### config.mk
export PLATFORM = asap7
export DESIGN_NAME = stopwatch_ms
export DESIGN_NICKNAME = d
export VERILOG_FILES = /design/src/rtl/stopwatch_pkg.sv /design/src/rtl/btn_edge.sv /design/src/rtl/stopwatch_ms.sv
export SDC_FILE = /design/constraint.sdc
export NUM_CORES = 1
export LEC_CHECK = 0
export BUFFER_PORTS_ARGS = -buffer_cell BUFx2_ASAP7_75t_R
export CAP_MARGIN = 20
export CORE_MARGIN = 1
export CORE_UTILIZATION = 60
export CORNER = TC
export DETAILED_ROUTE_END_ITERATION = 8
export PLACE_DENSITY_LB_ADDON = 0.08
export SYNTH_ARGS = -nofsm -noshare
export SYNTH_HDL_FRONTEND = slang
export SYNTH_SLANG_ARGS = --single-unit
### constraint.sdc
# times in ps, capacitances in fF
create_clock -name clk -period 640 [get_ports clk]
set_clock_uncertainty 15 [all_clocks]
set_input_delay 32 -clock clk [delete_from_list [all_inputs] [get_ports clk]]
set_output_delay 32 -clock clk [all_outputs]
set_load 2 [all_outputs]
### src/rtl/stopwatch_pkg.sv
// +------------------------------------------------------------------+
// | stopwatch_pkg: shared types and constants for stopwatch_ms        |
// | Rev 1.0                                                           |
// +------------------------------------------------------------------+
`default_nettype none

package stopwatch_pkg;

  typedef enum logic [1:0] {
    IDLE    = 2'd0,
    RUNNING = 2'd1,
    PAUSED  = 2'd2
  } state_e;

  typedef logic [3:0] bcd_t;

  localparam bcd_t UNITS_MAX = 4'd9;
  localparam bcd_t TENS_MAX  = 4'd5;

  // Advance one BCD digit, wrapping to zero past its maximum.
  function automatic bcd_t digit_inc(input bcd_t d, input bcd_t max);
    return (d == max) ? 4'd0 : bcd_t'(d + 4'd1);
  endfunction

endpackage

`default_nettype wire

### src/rtl/btn_edge.sv
// +------------------------------------------------------------------+
// | btn_edge: optional 2-FF synchronizer plus rising-edge detector    |
// | Rev 1.0                                                           |
// +------------------------------------------------------------------+
`default_nettype none

module btn_edge #(
  parameter int SYNC = 1
) (
  input  logic clk,
  input  logic R,
  input  logic btn,
  output logic pulse
);

  logic lvl;
  logic prev_q;
  logic init_q;

  // The first sample after reset primes every stage, so a held level gives no edge.
  generate
    if (SYNC != 0) begin : g_sync2
      logic s1_q, s2_q;
      always_ff @(posedge clk) begin
        if (R) begin
          s1_q <= 1'b0;
          s2_q <= 1'b0;
        end else if (!init_q) begin
          s1_q <= btn;
          s2_q <= btn;
        end else begin
          s1_q <= btn;
          s2_q <= s1_q;
        end
      end
      assign lvl = s2_q;
    end else begin : g_sync1
      logic s1_q;
      always_ff @(posedge clk) begin
        if (R) s1_q <= 1'b0;
        else   s1_q <= btn;
      end
      assign lvl = s1_q;
    end
  endgenerate

  always_ff @(posedge clk) begin
    if (R) begin
      prev_q <= 1'b0;
      init_q <= 1'b0;
    end else if (!init_q) begin
      prev_q <= btn;
      init_q <= 1'b1;
    end else begin
      prev_q <= lvl;
    end
  end

  assign pulse = init_q & lvl & ~prev_q;

endmodule

`default_nettype wire

### src/rtl/stopwatch_ms.sv
// +------------------------------------------------------------------+
// | stopwatch_ms: MM:SS BCD up-counting stopwatch with lap freeze     |
// | Rev 1.0                                                           |
// +------------------------------------------------------------------+
`default_nettype none

module stopwatch_ms
  import stopwatch_pkg::*;
#(
  parameter int SYNC = 1
) (
  input  logic        clk,
  input  logic        R,
  input  logic        ce1s,
  input  logic        BTN_ss,
  input  logic        BTN_lap,
  input  logic        BTN_clr,
  output logic [15:0] dat,
  output logic        RUN,
  output logic        LAP,
  output logic        CO
);

  logic ss_p, lap_p, clr_p;

  btn_edge #(.SYNC(SYNC)) u_ss  (.clk(clk), .R(R), .btn(BTN_ss),  .pulse(ss_p));
  btn_edge #(.SYNC(SYNC)) u_lap (.clk(clk), .R(R), .btn(BTN_lap), .pulse(lap_p));
  btn_edge #(.SYNC(SYNC)) u_clr (.clk(clk), .R(R), .btn(BTN_clr), .pulse(clr_p));

  state_e      state_q, state_d;
  logic [15:0] count_q, count_d;
  logic [15:0] lap_q, lap_d;
  logic        hold_q, hold_d;
  logic        co_q, co_d;

  logic [15:0] count_inc;
  logic        wrap;

  // Ripple carry through the four BCD digits.
  always_comb begin
    count_inc       = count_q;
    wrap            = 1'b0;
    count_inc[3:0]  = digit_inc(count_q[3:0], UNITS_MAX);
    if (count_q[3:0] == UNITS_MAX) begin
      count_inc[7:4] = digit_inc(count_q[7:4], TENS_MAX);
      if (count_q[7:4] == TENS_MAX) begin
        count_inc[11:8] = digit_inc(count_q[11:8], UNITS_MAX);
        if (count_q[11:8] == UNITS_MAX) begin
          count_inc[15:12] = digit_inc(count_q[15:12], TENS_MAX);
          wrap             = (count_q[15:12] == TENS_MAX);
        end
      end
    end
  end

  always_comb begin
    state_d = state_q;
    count_d = count_q;
    lap_d   = lap_q;
    hold_d  = hold_q;
    co_d    = 1'b0;

    // Counting follows the registered state, independent of this cycle's buttons.
    if (ce1s && state_q == RUNNING) begin
      count_d = count_inc;
      co_d    = wrap;
    end

    if (clr_p) begin
      hold_d = 1'b0;
      if (state_q == PAUSED) begin
        state_d = IDLE;
        count_d = '0;
        lap_d   = '0;
      end
    end else if (ss_p) begin
      unique case (state_q)
        IDLE:    state_d = RUNNING;
        RUNNING: state_d = PAUSED;
        PAUSED:  state_d = RUNNING;
        default: state_d = IDLE;
      endcase
    end else if (lap_p) begin
      if (state_q == RUNNING) begin
        hold_d = ~hold_q;
        if (!hold_q) lap_d = count_q;
      end else begin
        hold_d = 1'b0;
      end
    end
  end

  always_ff @(posedge clk) begin
    if (R) begin
      state_q <= IDLE;
      count_q <= '0;
      lap_q   <= '0;
      hold_q  <= 1'b0;
      co_q    <= 1'b0;
    end else begin
      state_q <= state_d;
      count_q <= count_d;
      lap_q   <= lap_d;
      hold_q  <= hold_d;
      co_q    <= co_d;
    end
  end

  assign dat = hold_q ? lap_q : count_q;
  assign RUN = (state_q == RUNNING);
  assign LAP = hold_q;
  assign CO  = co_q;

endmodule

`default_nettype wire

==> metrics.md, run 1 <==
| Metric | Value |
|---|---|
| Outcome | complete, no violations |
| Final Non-Filler Cells | 351 |
| Pwr per Cell Area | 3670 nW/um^2 |
| Hold buffers post-CTS | 9 |
| M2 wire length | 250 um |
| Final Critical Period | 416 ps |
| Setup TNS | 0 ps |
| Core Region | 57.6 um^2 |
| Layout fillers | 310 |
| PostCTS Resize Cnt | 0 |
| Flops & latches, synth | 46 |
| Num rows | 28 |
| Leakage power | 38.8 nW |
| Antenna Cells | 0 |
| Setup Buffers After CTS | 0 |
| Antenna Nets Post-Route | 0 |
| Layout Nets | 301 |
| Vias in the first global route | 2207 |
| Fraction of layout cells with a size suffix above 1 | 0.420 |
| Max Cap Viol | 0 |
| M3 Resource Use GR | 0.156 |
| Worst Hold Class | in -> reg |
| GR Util M2 | 0.195 |
| Post-synthesis cell count | 270 |
| Hold_sp | R |
| CTS tree | built |
| Period utilization | 0.650 |
| Total power | 0.000143 W |
| Root Driver | BUFx2 |
| Most frequent cell after synthesis | OA21x2 |
| 1st-iter DRT viols | 33 |
| FF-to-FF Start | u_lap.init_q |
| M3 WL | 269 um |
| IO Pins | 25 |
| Largest net degree at the start of global routing | 32 |
| Clock transition at path regs | 41 ps |
| Sw Pwr | 0.0000322 W |
| Final max-slew violation count | 0 |
| Syn Area/Cell | 0.131 um^2 |
| Crit path DAT | 445 ps |
| Worst Path Buf+Inv | 1 |
| Setup violations, final | 0 |
| Critical Path Fanout Max | 18 |
| Num CTS Buffers | 5 |
| Top-area cell type share of the netlist area | 0.380 |
| Switching share of total power | 0.226 |
| Chip Height | 9.67 um |
| Critical path, cell by cell | NOR2x2 -> NAND2x2 -> AND3x1 -> BUFx3 -> AND3x1 -> OA21x2 |
| Busiest metal layer after global routing | M2 |
| Worst-margin pin slew | 265 ps |
| Pint | 0.000110 W |
| Global-route wire length before repair | 962 um |
| Endpoint type of the worst setup path | flip-flop |
| Port bufs | 24 |
| WL per Instance | 1.65 um |
| Die X | 9.67 um |
| FFs w/ async S/R, synth | 0 |
| Drt pass-1 iters | 2 |
| RSZ-0062 raised after global routing | no |
| Highest Clock Rate | 2.40 GHz |
| Clock power frac | 0.335 |
| Worst-skew pair later-pin latency | 56 ps |
| Clock Sinks | 46 |
| Final GP Congestion | 0.517 |
| Most common library cells after synthesis | 47 x OA21x2, 46 x DFFHQNx1, 29 x AND3x1 |
| M4 wire length | 43 um |
| Reg power frac | 0.606 |
| Syn Std Cell Area | 35.3 um^2 |
| Reg2Reg Depth | 6 |
| Fin. Hold Viols | 0 |
| Register area | 13.4 um^2 |
| Critical path required time | 669 ps |
| Initial Util | 0.613 |
| Die footprint | 93.5 um^2 |
| Area Growth Syn to Fin | 9.87% |
| Placed insts | 335 |
| Sequential area share after synthesis | 0.380 |
| CP max stage cell | DFFHQNx1 |
| Critical path class | reg -> reg |
| GR Overflow Total | 0 |
| CP peak stage delay | 99 ps |
| Worst Setup SP | u_lap.init_q |
| Detailed Route WL | 580 um |
| Setup crit start kind | flip-flop |
| Vias per inst | 6.80 |
| Distinct cells, synth | 32 |
| Total number of vias | 2386 |
| Syn_nets | 276 |
| DP Wirelength | 417 um |
| Largest delay share family, worst path | simple AND/OR/NAND/NOR gates |
| # H-tree levels | 2 |
| Total routing usage reported by global routing | 0.0816 |
| Slew margin rel. | 0.172 |
| Largest regs | count_q x16, lap_q x16, state_q x2 |
| GRT M4 Usage | 0.0249 |
| Clk buf depth | 2 |
| Crit path depth | 6 |
| R2R Setup Slk | 224 ps |
| Post-route DRC violation count | 0 |
| Worst path most repeated cell | AND3x1 |
| YS warnings | 1 |
| Multi-input logic area | 19.4 um^2 |
| Largest cells by area after synthesis | DFFHQNx1 38%, OA21x2 14%, NOR3x1 7.7% |
| Leading area contributor after synthesis | DFFHQNx1 |
| VDD IR max | 0.00102 V |
| Gate power share | 0.059 |
| Worst setup path endpoint | lap_q[1] |
| Dominant synthesized flop cell | DFFHQNx1 |
| RR Endpoint | lap_q[1] |
cells by family (layout without fill, tap and decap cells):
logic type | Yosys count | count (layout) | synth area share
simple gates | 116 | 116 | 0.334
compound gates | 67 | 67 | 0.202
flops | 46 | 46 | 0.380
buf+inv | 38 | 63 | 0.0698
xor+xnor | 3 | 3 | 0.0136
routing by layer:
metal	up-vias	share of wire
M7	-	0
M6	0	0
M5	0	0.029
M4	18	0.074
M3	121	0.46
M2	1270	0.43
M1	977	-
cell type report:
class,count,share of cell area
well taps,56,0.0421
repair buffers,35,0.0665
multi-input cells,186,0.501
clock buffers,7,0.0199
inverters,21,0.0248
flip-flops and latches,46,0.346
worst reg2reg max path: cells and delay by family (launching register included):
family,cells,stage delay [ps]
flops,1,99
simple gates,4,205
buf+inv,1,65
compound gates,1,22
placed cells by master (no fill, tap or decap), types with 3 or more instances in the layout:
| cell type | instances |
|---|---|
| AND2x2 | 17 |
| INVx1 | 19 |
| DFFHQNx1 | 46 |
| OA21x2 | 47 |
| BUFx2 | 38 |
| OR4x1 | 4 |
| NAND2x1 | 20 |
| AOI21x1 | 7 |
| XNOR2x2 | 3 |
| AND4x1 | 5 |
| NOR2x1 | 11 |
| NOR3x1 | 17 |
| AND3x1 | 29 |
| OA211x2 | 5 |
| OR3x1 | 4 |
how the worst min path moves through the flow:
stage | cells after the start | slack, ps | to
floorplan | 1 | 14 | u_ss.g_sync2.s2_q
global placement | 2 | 42 | u_lap.g_sync2.s1_q
detailed placement | 2 | 42 | u_lap.g_sync2.s1_q
CTS | 4 | 8 | u_lap.g_sync2.s1_q
global route | 4 | 6 | u_lap.g_sync2.s1_q
finish | 4 | 9 | u_ss.g_sync2.s2_q
stage by stage:
stage	utilization	hold WS (ps)	setup WS (ps)	instance area [um^2]
floorplan	-	14.2	364	35.3
global placement	0.649	42.0	238	37.4
detailed placement	0.649	42.1	233	37.4
CTS	0.674	7.88	230	38.8
global route	0.674	6.23	213	38.8
finish	0.674	8.73	224	38.8
power by group through the flow:
stage | combinational [W] | clock (W) | sequential [W]
after global routing | 0.00000877 | 0.0000502 | 0.0000864
after floorplan | 0.00000661 | 0 | 0.0000899
after global placement | 0.00000744 | 0 | 0.0000903
after CTS | 0.00000839 | 0.0000480 | 0.0000864
final | 0.00000838 | 0.0000478 | 0.0000864
after detailed placement | 0.00000747 | 0 | 0.0000903
(Power assumes the default switching activity.)
==> inputs of run 2 (changes only) <==
- CORE_UTILIZATION: 60 -> 53
- clock period: 640 -> 380 ps (I/O delays scaled with it)
==> run 2 against run 1 <==
Worst setup slack lost 150 ps. First-iteration DRC count grew 42%. Flip-flop and latch count is the same. Global-route usage shrank 0.64 points. Total power grew 68%. Fmax grew 35%. Routed wire length grew 4.0%. Sequential power grew 68%. Die area grew 10%. Clock power grew 63%. Clock-buffer cell count grew 1.
==> metrics.md, run 2 (synthesis gave the netlist of run 1 again) <==
| Metric | Value |
|---|---|
| Pwr per Cell Area | 6030 nW/um^2 (+64%) |
| Dpl cell area | 37.7 um^2 (+1.0%) |
| CP peak stage delay | 96 ps (-3 ps) |
| Core Region | 63.4 um^2 (+10%) |
| Outcome | complete, no violations |
| Worst Setup SP | u_lap.init_q |
| Final GP Congestion | 0.528 (+2.1%) |
| Setup crit start kind | flip-flop |
| FF-to-FF Start | u_lap.init_q |
| Num CTS Buffers | 5 (unchanged) |
| VDD IR max | 0.00199 V (+94%) |
| Global-route wire length before repair | 991 um (+3.0%) |
| Reg2Reg Depth | 6 (unchanged) |
| Highest Clock Rate | 3.24 GHz (+35%) |
| Post-route DRC violation count | 0 (unchanged) |
| WL per Instance | 1.66 um (+0.25%) |
| R2R Setup Slk | 72 ps (-152 ps) |
| Setup Buffers After CTS | 0 (unchanged) |
| Max Cap Viol | 0 (unchanged) |
| GR Overflow Total | 0 (unchanged) |
| Most frequent cells in the layout | 47 x OA21x2, 46 x DFFHQNx1, 46 x BUFx2, 29 x AND3x1, 20 x NAND2x1 |
| PostCTS Resize Cnt | 0 (unchanged) |
| Worst path most repeated cell | AND3x1 |
| Register area | 13.4 um^2 (unchanged) |
| Final Critical Period | 308 ps (-108 ps) |
| Setup TNS | 0 ps (unchanged) |
| Detailed Route WL | 603 um (+4.0%) |
| RR Endpoint | lap_q[4] |
| Initial Util | 0.557 (-0.0567) |
| Worst setup path endpoint | lap_q[4] |
| # H-tree levels | 2 (unchanged) |
| Die X | 10.2 um (+5.1%) |
| Critical path class | reg -> reg |
| Critical Path Fanout Max | 32 (+14) |
| Critical path required time | 412 ps (-257 ps) |
| 1st-iter DRT viols | 47 (+42%) |
| Endpoint type of the worst setup path | flip-flop |
| Vias in the first global route | 2240 (+1.5%) |
| Antenna Nets Post-Route | 0 (unchanged) |
| RSZ-0062 raised after global routing | no |
| Die footprint | 103 um^2 (+10%) |
| Vias per inst | 6.59 (-3.0%) |
| Finished Cell Area | 39.7 um^2 (+2.3%) |
| Layout Nets | 311 (+3.3%) |
| CTS tree | built |
| Clk buf depth | 2 (unchanged) |
| Total routing usage reported by global routing | 0.0752 (-0.00640) |
| Worst Hold Class | in -> reg |
| Fraction of layout cells with a size suffix above 1 | 0.441 (+0.0208) |
| Multi-input logic area | 19.4 um^2 (unchanged) |
| Worst-margin pin slew | 98.6 ps (-167 ps) |
| Chip Height | 10.2 um (+5.1%) |
| Period utilization | 0.812 (+0.161) |
| Port bufs | 24 (unchanged) |
| Fin. Hold Viols | 0 (unchanged) |
| Commonest non-fill, non-tap cell in the layout | OA21x2 |
| DP Wirelength | 415 um (-0.48%) |
| Total number of vias | 2399 (+0.54%) |
| Num rows | 29 (+3.6%) |
| Largest regs | count_q x16, lap_q x16, state_q x2 |
| Area Growth Syn to Fin | 12.3% |
| Largest net degree at the start of global routing | 33 (+3.1%) |
| Final max-slew violation count | 0 (unchanged) |
| Drt pass-1 iters | 3 (+1) |
| Leakage power | 39.9 nW (+2.9%) |
| Root Driver | BUFx2 |
| Clock transition at path regs | 41 ps (about the same) |
| IO Pins | 25 (unchanged) |
| Critical path, cell by cell | NOR2x1 -> OA211x2 -> AND3x1 -> BUFx6f -> AND3x1 -> OA21x2 |
| Antenna Cells | 0 (unchanged) |
| Slew margin rel. | 0.692 (+0.520) |
| Worst-skew pair later-pin latency | 57 ps (about the same) |
| Setup violations, final | 0 (unchanged) |
| Crit path DAT | 340 ps (-105 ps) |
| CP max stage cell | DFFHQNx1 |
| Layout fillers | 381 (+23%) |
| Clock Sinks | 46 (unchanged) |
run 2: worst min path at each step:
stage	start	end	slack, ps	depth (start not counted)
2_1_floorplan	R	u_ss.g_sync2.s2_q	1	1
3_3_place_gp	BTN_lap	u_lap.g_sync2.s1_q	29	2
3_5_place_dp	BTN_lap	u_lap.g_sync2.s1_q	29	2
4_1_cts	BTN_lap	u_lap.prev_q	0.05	4
5_1_grt	R	u_ss.prev_q	7	5
6_report	R	u_ss.prev_q	10	5
run 2: power by group:
group	switching, W	internal, W
Combinational	0.00000785	0.00000782
Clock	0.0000463	0.0000317
Sequential	0.00000178	0.000144
Total	0.0000559	0.000183
run 2: per-layer routing:
| metal | part of all wire | global-route usage | routed length (um) |
|---|---|---|---|
| M2 | 0.45 | 0.177 | 272 |
| M3 | 0.48 | 0.147 | 288 |
| M4 | 0.056 | 0.0270 | 34 |
| M5 | 0.015 | 0.0147 | 9 |
| M6 | 0 | 0 | 0 |
| M7 | 0 | 0 | 0 |
run 2: repair_timing:
item | 4_1_cts | 5_1_grt
endpoints found under the setup margin | 0 | 0
endpoints found under the hold margin | 14 | 2
hold buffers | 15 | 1
run 2: critical path, delay by kind of cell (launching register included):
kind / cells / cell delay (ps)
DFF: 1 / 96
AOI/OAI and AO/OA: 2 / 57
buffers and inverters: 1 / 36
and+or+nand+nor: 3 / 85
run 2: area by class of cell:
class                   count  share of cell area
inverters                  21              0.0243
flip-flops and latches     46               0.338
repair buffers             45              0.0860
clock buffers               8              0.0191
multi-input cells         186               0.490
well taps                  58              0.0426
run 2: stage by stage:
stage          instances  hold WS [ps]  setup slack (ps)  total power [W]  utilization
2_1_floorplan        270          1.16               104         0.000162            -
3_3_place_gp         340          29.5              80.2         0.000165        0.595
3_5_place_dp         340          29.2              78.1         0.000165        0.595
4_1_cts              363        0.0481              71.4         0.000239        0.624
5_1_grt              364          6.92              55.1         0.000245        0.626
6_report             364          9.58              71.5         0.000239        0.626
==> inputs of run 3 (changes only) <==
- ABC_AREA: not set -> 1
- CORE_UTILIZATION: 53 -> 60
- clock period: 380 -> 315 ps (I/O delays scaled with it)
==> run 3 against run 2 <==
Total power grew 37%. Sequential power is 22% higher. Clock-buffer cell count is the same. Cell count rose by 13%. Clock power increased by 58%. Flip-flop and latch count did not move. Hold slack worse by 4.9 ps. Routed wire length fell by 7.0%. Synthesized area up 5.7%. Largest power group unchanged.
==> metrics.md, run 3 <==
| Metric | Value |
|---|---|
| Outcome | complete, no violations |
| Max Cap Viol | 0 (unchanged) |
| Pwr per Cell Area | 7700 nW/um^2 (+28%) |
| Post-synthesis cell count | 314 (+16%) |
| Flops & latches, synth | 46 (unchanged) |
| Initial Util | 0.631 (+0.0738) |
| Syn Std Cell Area | 37.3 um^2 (+5.7%) |
| Total number of vias | 2437 (+1.6%) |
| Endpoint type of the worst setup path | output port |
| Worst-skew pair later-pin latency | 56 ps (about the same) |
| Layout fillers | 333 (-13%) |
| RR Endpoint | lap_q[12] |
| Final max-slew violation count | 0 (unchanged) |
| Total routing usage reported by global routing | 0.0764 (+0.00118) |
| GR Overflow Total | 0 (unchanged) |
| Final Critical Period | 299 ps |
| IO Pins | 25 (unchanged) |
| WL per Instance | 1.36 um (-18%) |
| Num rows | 28 (-3.4%) |
| CP max stage cell | DFFHQNx1 |
| DP Wirelength | 413 um (-0.63%) |
| Worst Hold Class | in -> reg |
| Worst-margin pin slew | 98.1 ps (-0.465 ps) |
| Top-area cell type share of the netlist area | 0.359 (-0.0205) |
| Area Growth Syn to Fin | 14.1% |
| Dominant synthesized flop cell | DFFHQNx1 |
| Vias in the first global route | 2275 (+1.6%) |
| Drt pass-1 iters | 2 (-1) |
| Period utilization | 0.949 |
| Post-route DRC violation count | 0 (unchanged) |
| # H-tree levels | 2 (unchanged) |
| Largest cells by area after synthesis | DFFHQNx1 36%, NOR2x1 12%, NAND2x1 9.1% |
| Setup Buffers After CTS | 0 (unchanged) |
| YS warnings | 1 (unchanged) |
| Antenna Nets Post-Route | 0 (unchanged) |
| Critical path required time | 284 ps (-127 ps) |
| Most frequent cell after synthesis | NOR2x1 |
| Num CTS Buffers | 5 (unchanged) |
| Crit path DAT | 268 ps (-72 ps) |
| Chip Height | 9.89 um (-2.7%) |
| Dpl cell area | 40.2 um^2 (+6.6%) |
| Critical path class | reg -> out |
| RSZ-0062 raised after global routing | no |
| Fraction of layout cells with a size suffix above 1 | 0.280 (-0.161) |
| Critical Path Fanout Max | 19 (-41%) |
| Setup crit start kind | flip-flop |
| Detailed Route WL | 561 um (-7.0%) |
| Finished Cell Area | 42.6 um^2 (+7.4%) |
| Syn Area/Cell | 0.119 um^2 (-9.1%) |
| CP peak stage delay | 94 ps (-2 ps) |
| Setup violations, final | 0 (unchanged) |
| Distinct cells, synth | 25 (-22%) |
| Sequential area share after synthesis | 0.359 (-0.0205) |
| Root Driver | BUFx2 |
| Reg2Reg Depth | 8 (+2) |
| Critical path, cell by cell | BUFx6f -> NOR2x1 -> AO21x1 -> BUFx2 |
| Syn_nets | 320 (+16%) |
| Worst setup path endpoint | dat[12] |
| Clock Sinks | 46 (unchanged) |
| Clk buf depth | 2 (unchanged) |
| Setup TNS | 0 ps (unchanged) |
| Commonest non-fill, non-tap cell in the layout | NOR2x1 |
| Highest Clock Rate | 3.35 GHz |
| CTS tree | built |
| VDD IR max | 0.00210 V (+5.7%) |
| Layout Nets | 362 (+16%) |
| Worst Setup SP | LAP |
| 1st-iter DRT viols | 15 (-68%) |
| Leading area contributor after synthesis | DFFHQNx1 |
| Die footprint | 97.8 um^2 (-5.3%) |
| Die X | 9.89 um (-2.7%) |
| Largest regs | count_q x16, lap_q x16, state_q x2 |
| Slew margin rel. | 0.693 (+0.00145) |
| Port bufs | 24 (unchanged) |
| Global-route wire length before repair | 978 um (-1.3%) |
| Final GP Congestion | 0.517 (-2.0%) |
| FF-to-FF Start | u_lap.init_q |
| Vias per inst | 5.90 (-10%) |
| Most common library cells after synthesis | 52 x NOR2x1, 46 x DFFHQNx1, 41 x INVx1 |
| Largest net degree at the start of global routing | 33 (unchanged) |
| FFs w/ async S/R, synth | 0 (unchanged) |
| Clock transition at path regs | 42 ps (about the same) |
| R2R Setup Slk | 26 ps (-45 ps) |
| Fin. Hold Viols | 0 (unchanged) |
| Antenna Cells | 0 (unchanged) |
| Core Region | 59.2 um^2 (-6.7%) |
| Leakage power | 41.3 nW (+3.4%) |
| Most frequent cells in the layout | 52 x NOR2x1, 46 x DFFHQNx1, 46 x BUFx2, 40 x INVx1, 39 x NAND2x1 |
[run 3: cell types whose count changed in the layout (fill, tap and decap cells not counted), sizes merged, moves of 6 or more]
cell   before  now
AND2       17   23
AND3       29    8
AND4        6    0
AO21        3   20
INV        21   44
NAND2      21   40
NOR2       13   54
NOR3       17    3
OA21       47    5
OAI21       2   23
[run 3: power by group]
group / switching (W) / leakage, nW / internal, W / total, W
clock: 0.0000564 / 1.50 / 0.0000666 / 0.000123
sequential: 0.00000234 / 10.1 / 0.000175 / 0.000177
combinational: 0.0000167 / 29.6 / 0.0000114 / 0.0000281
total: 0.0000754 / 41.3 / 0.000253 / 0.000328
[run 3: stage by stage]
step	power (W)	hold WS, ps	worst slack [ps]	utilization	cells
after detailed placement	0.000210	25.8	37.9	0.680	388
after global placement	0.000209	25.8	38.8	0.680	388
after global routing	0.000336	5.34	6.24	0.720	413
final	0.000328	4.65	16.1	0.720	413
after floorplan	0.000207	7.80	39.9	-	314
after CTS	0.000330	3.42	16.1	0.720	413
[run 3: what timing repair did]
item                                   4_1_cts  5_1_grt
endpoints found under the hold margin       16        0
setup endpoints to repair                    5        0
hold buffers                                17        0
resized for setup                            1        0
[run 3: cell type report]
type,instances,area [um^2],share of cell area
clock buffers,8,1.12,0.0264
inverters,44,2.04,0.0479
multi-input cells,210,20.6,0.483
flip-flops and latches,46,13.4,0.315
well taps,56,1.63,0.0383
repair buffers,49,3.81,0.0893
[run 3: metal layers]
metal / track usage / share of wire / wire [um]
M4: 0.0232 / 0.061 / 34
M7: 0 / 0 / 0
M5: 0.0233 / 0.027 / 15
M3: 0.153 / 0.49 / 275
M2: 0.172 / 0.42 / 236
M6: 0 / 0 / 0
[run 3: logic make-up (layout without fill, tap and decap cells)]
logic type             Yosys count  after routing  share of synthesized area
AO/OA/AOI/OAI                   60             60                      0.170
XOR/XNOR                         3              3                     0.0129
buffers and inverters           58            101                     0.0891
flip-flops                      46             46                      0.359
AND/OR/NAND/NOR                147            147                      0.369
[run 3: how the worst min path moves through the flow]
stage | cells after the start | startpoint | endpoint | slack, ps
global placement | 2 | BTN_clr | u_clr.g_sync2.s1_q | 26
detailed placement | 2 | BTN_clr | u_clr.g_sync2.s1_q | 26
floorplan | 1 | BTN_clr | u_clr.g_sync2.s1_q | 8
CTS | 6 | ce1s | count_q[0] | 3
global route | 5 | BTN_clr | u_clr.g_sync2.s1_q | 5
finish | 6 | ce1s | count_q[0] | 5
[run 3: critical path: cells and delay by family (launching register included)]
kind / cells / cell delay, ps
buffers and inverters: 2 / 65
and+or+nand+nor: 1 / 17
AOI/OAI and AO/OA: 1 / 29
DFF: 1 / 94
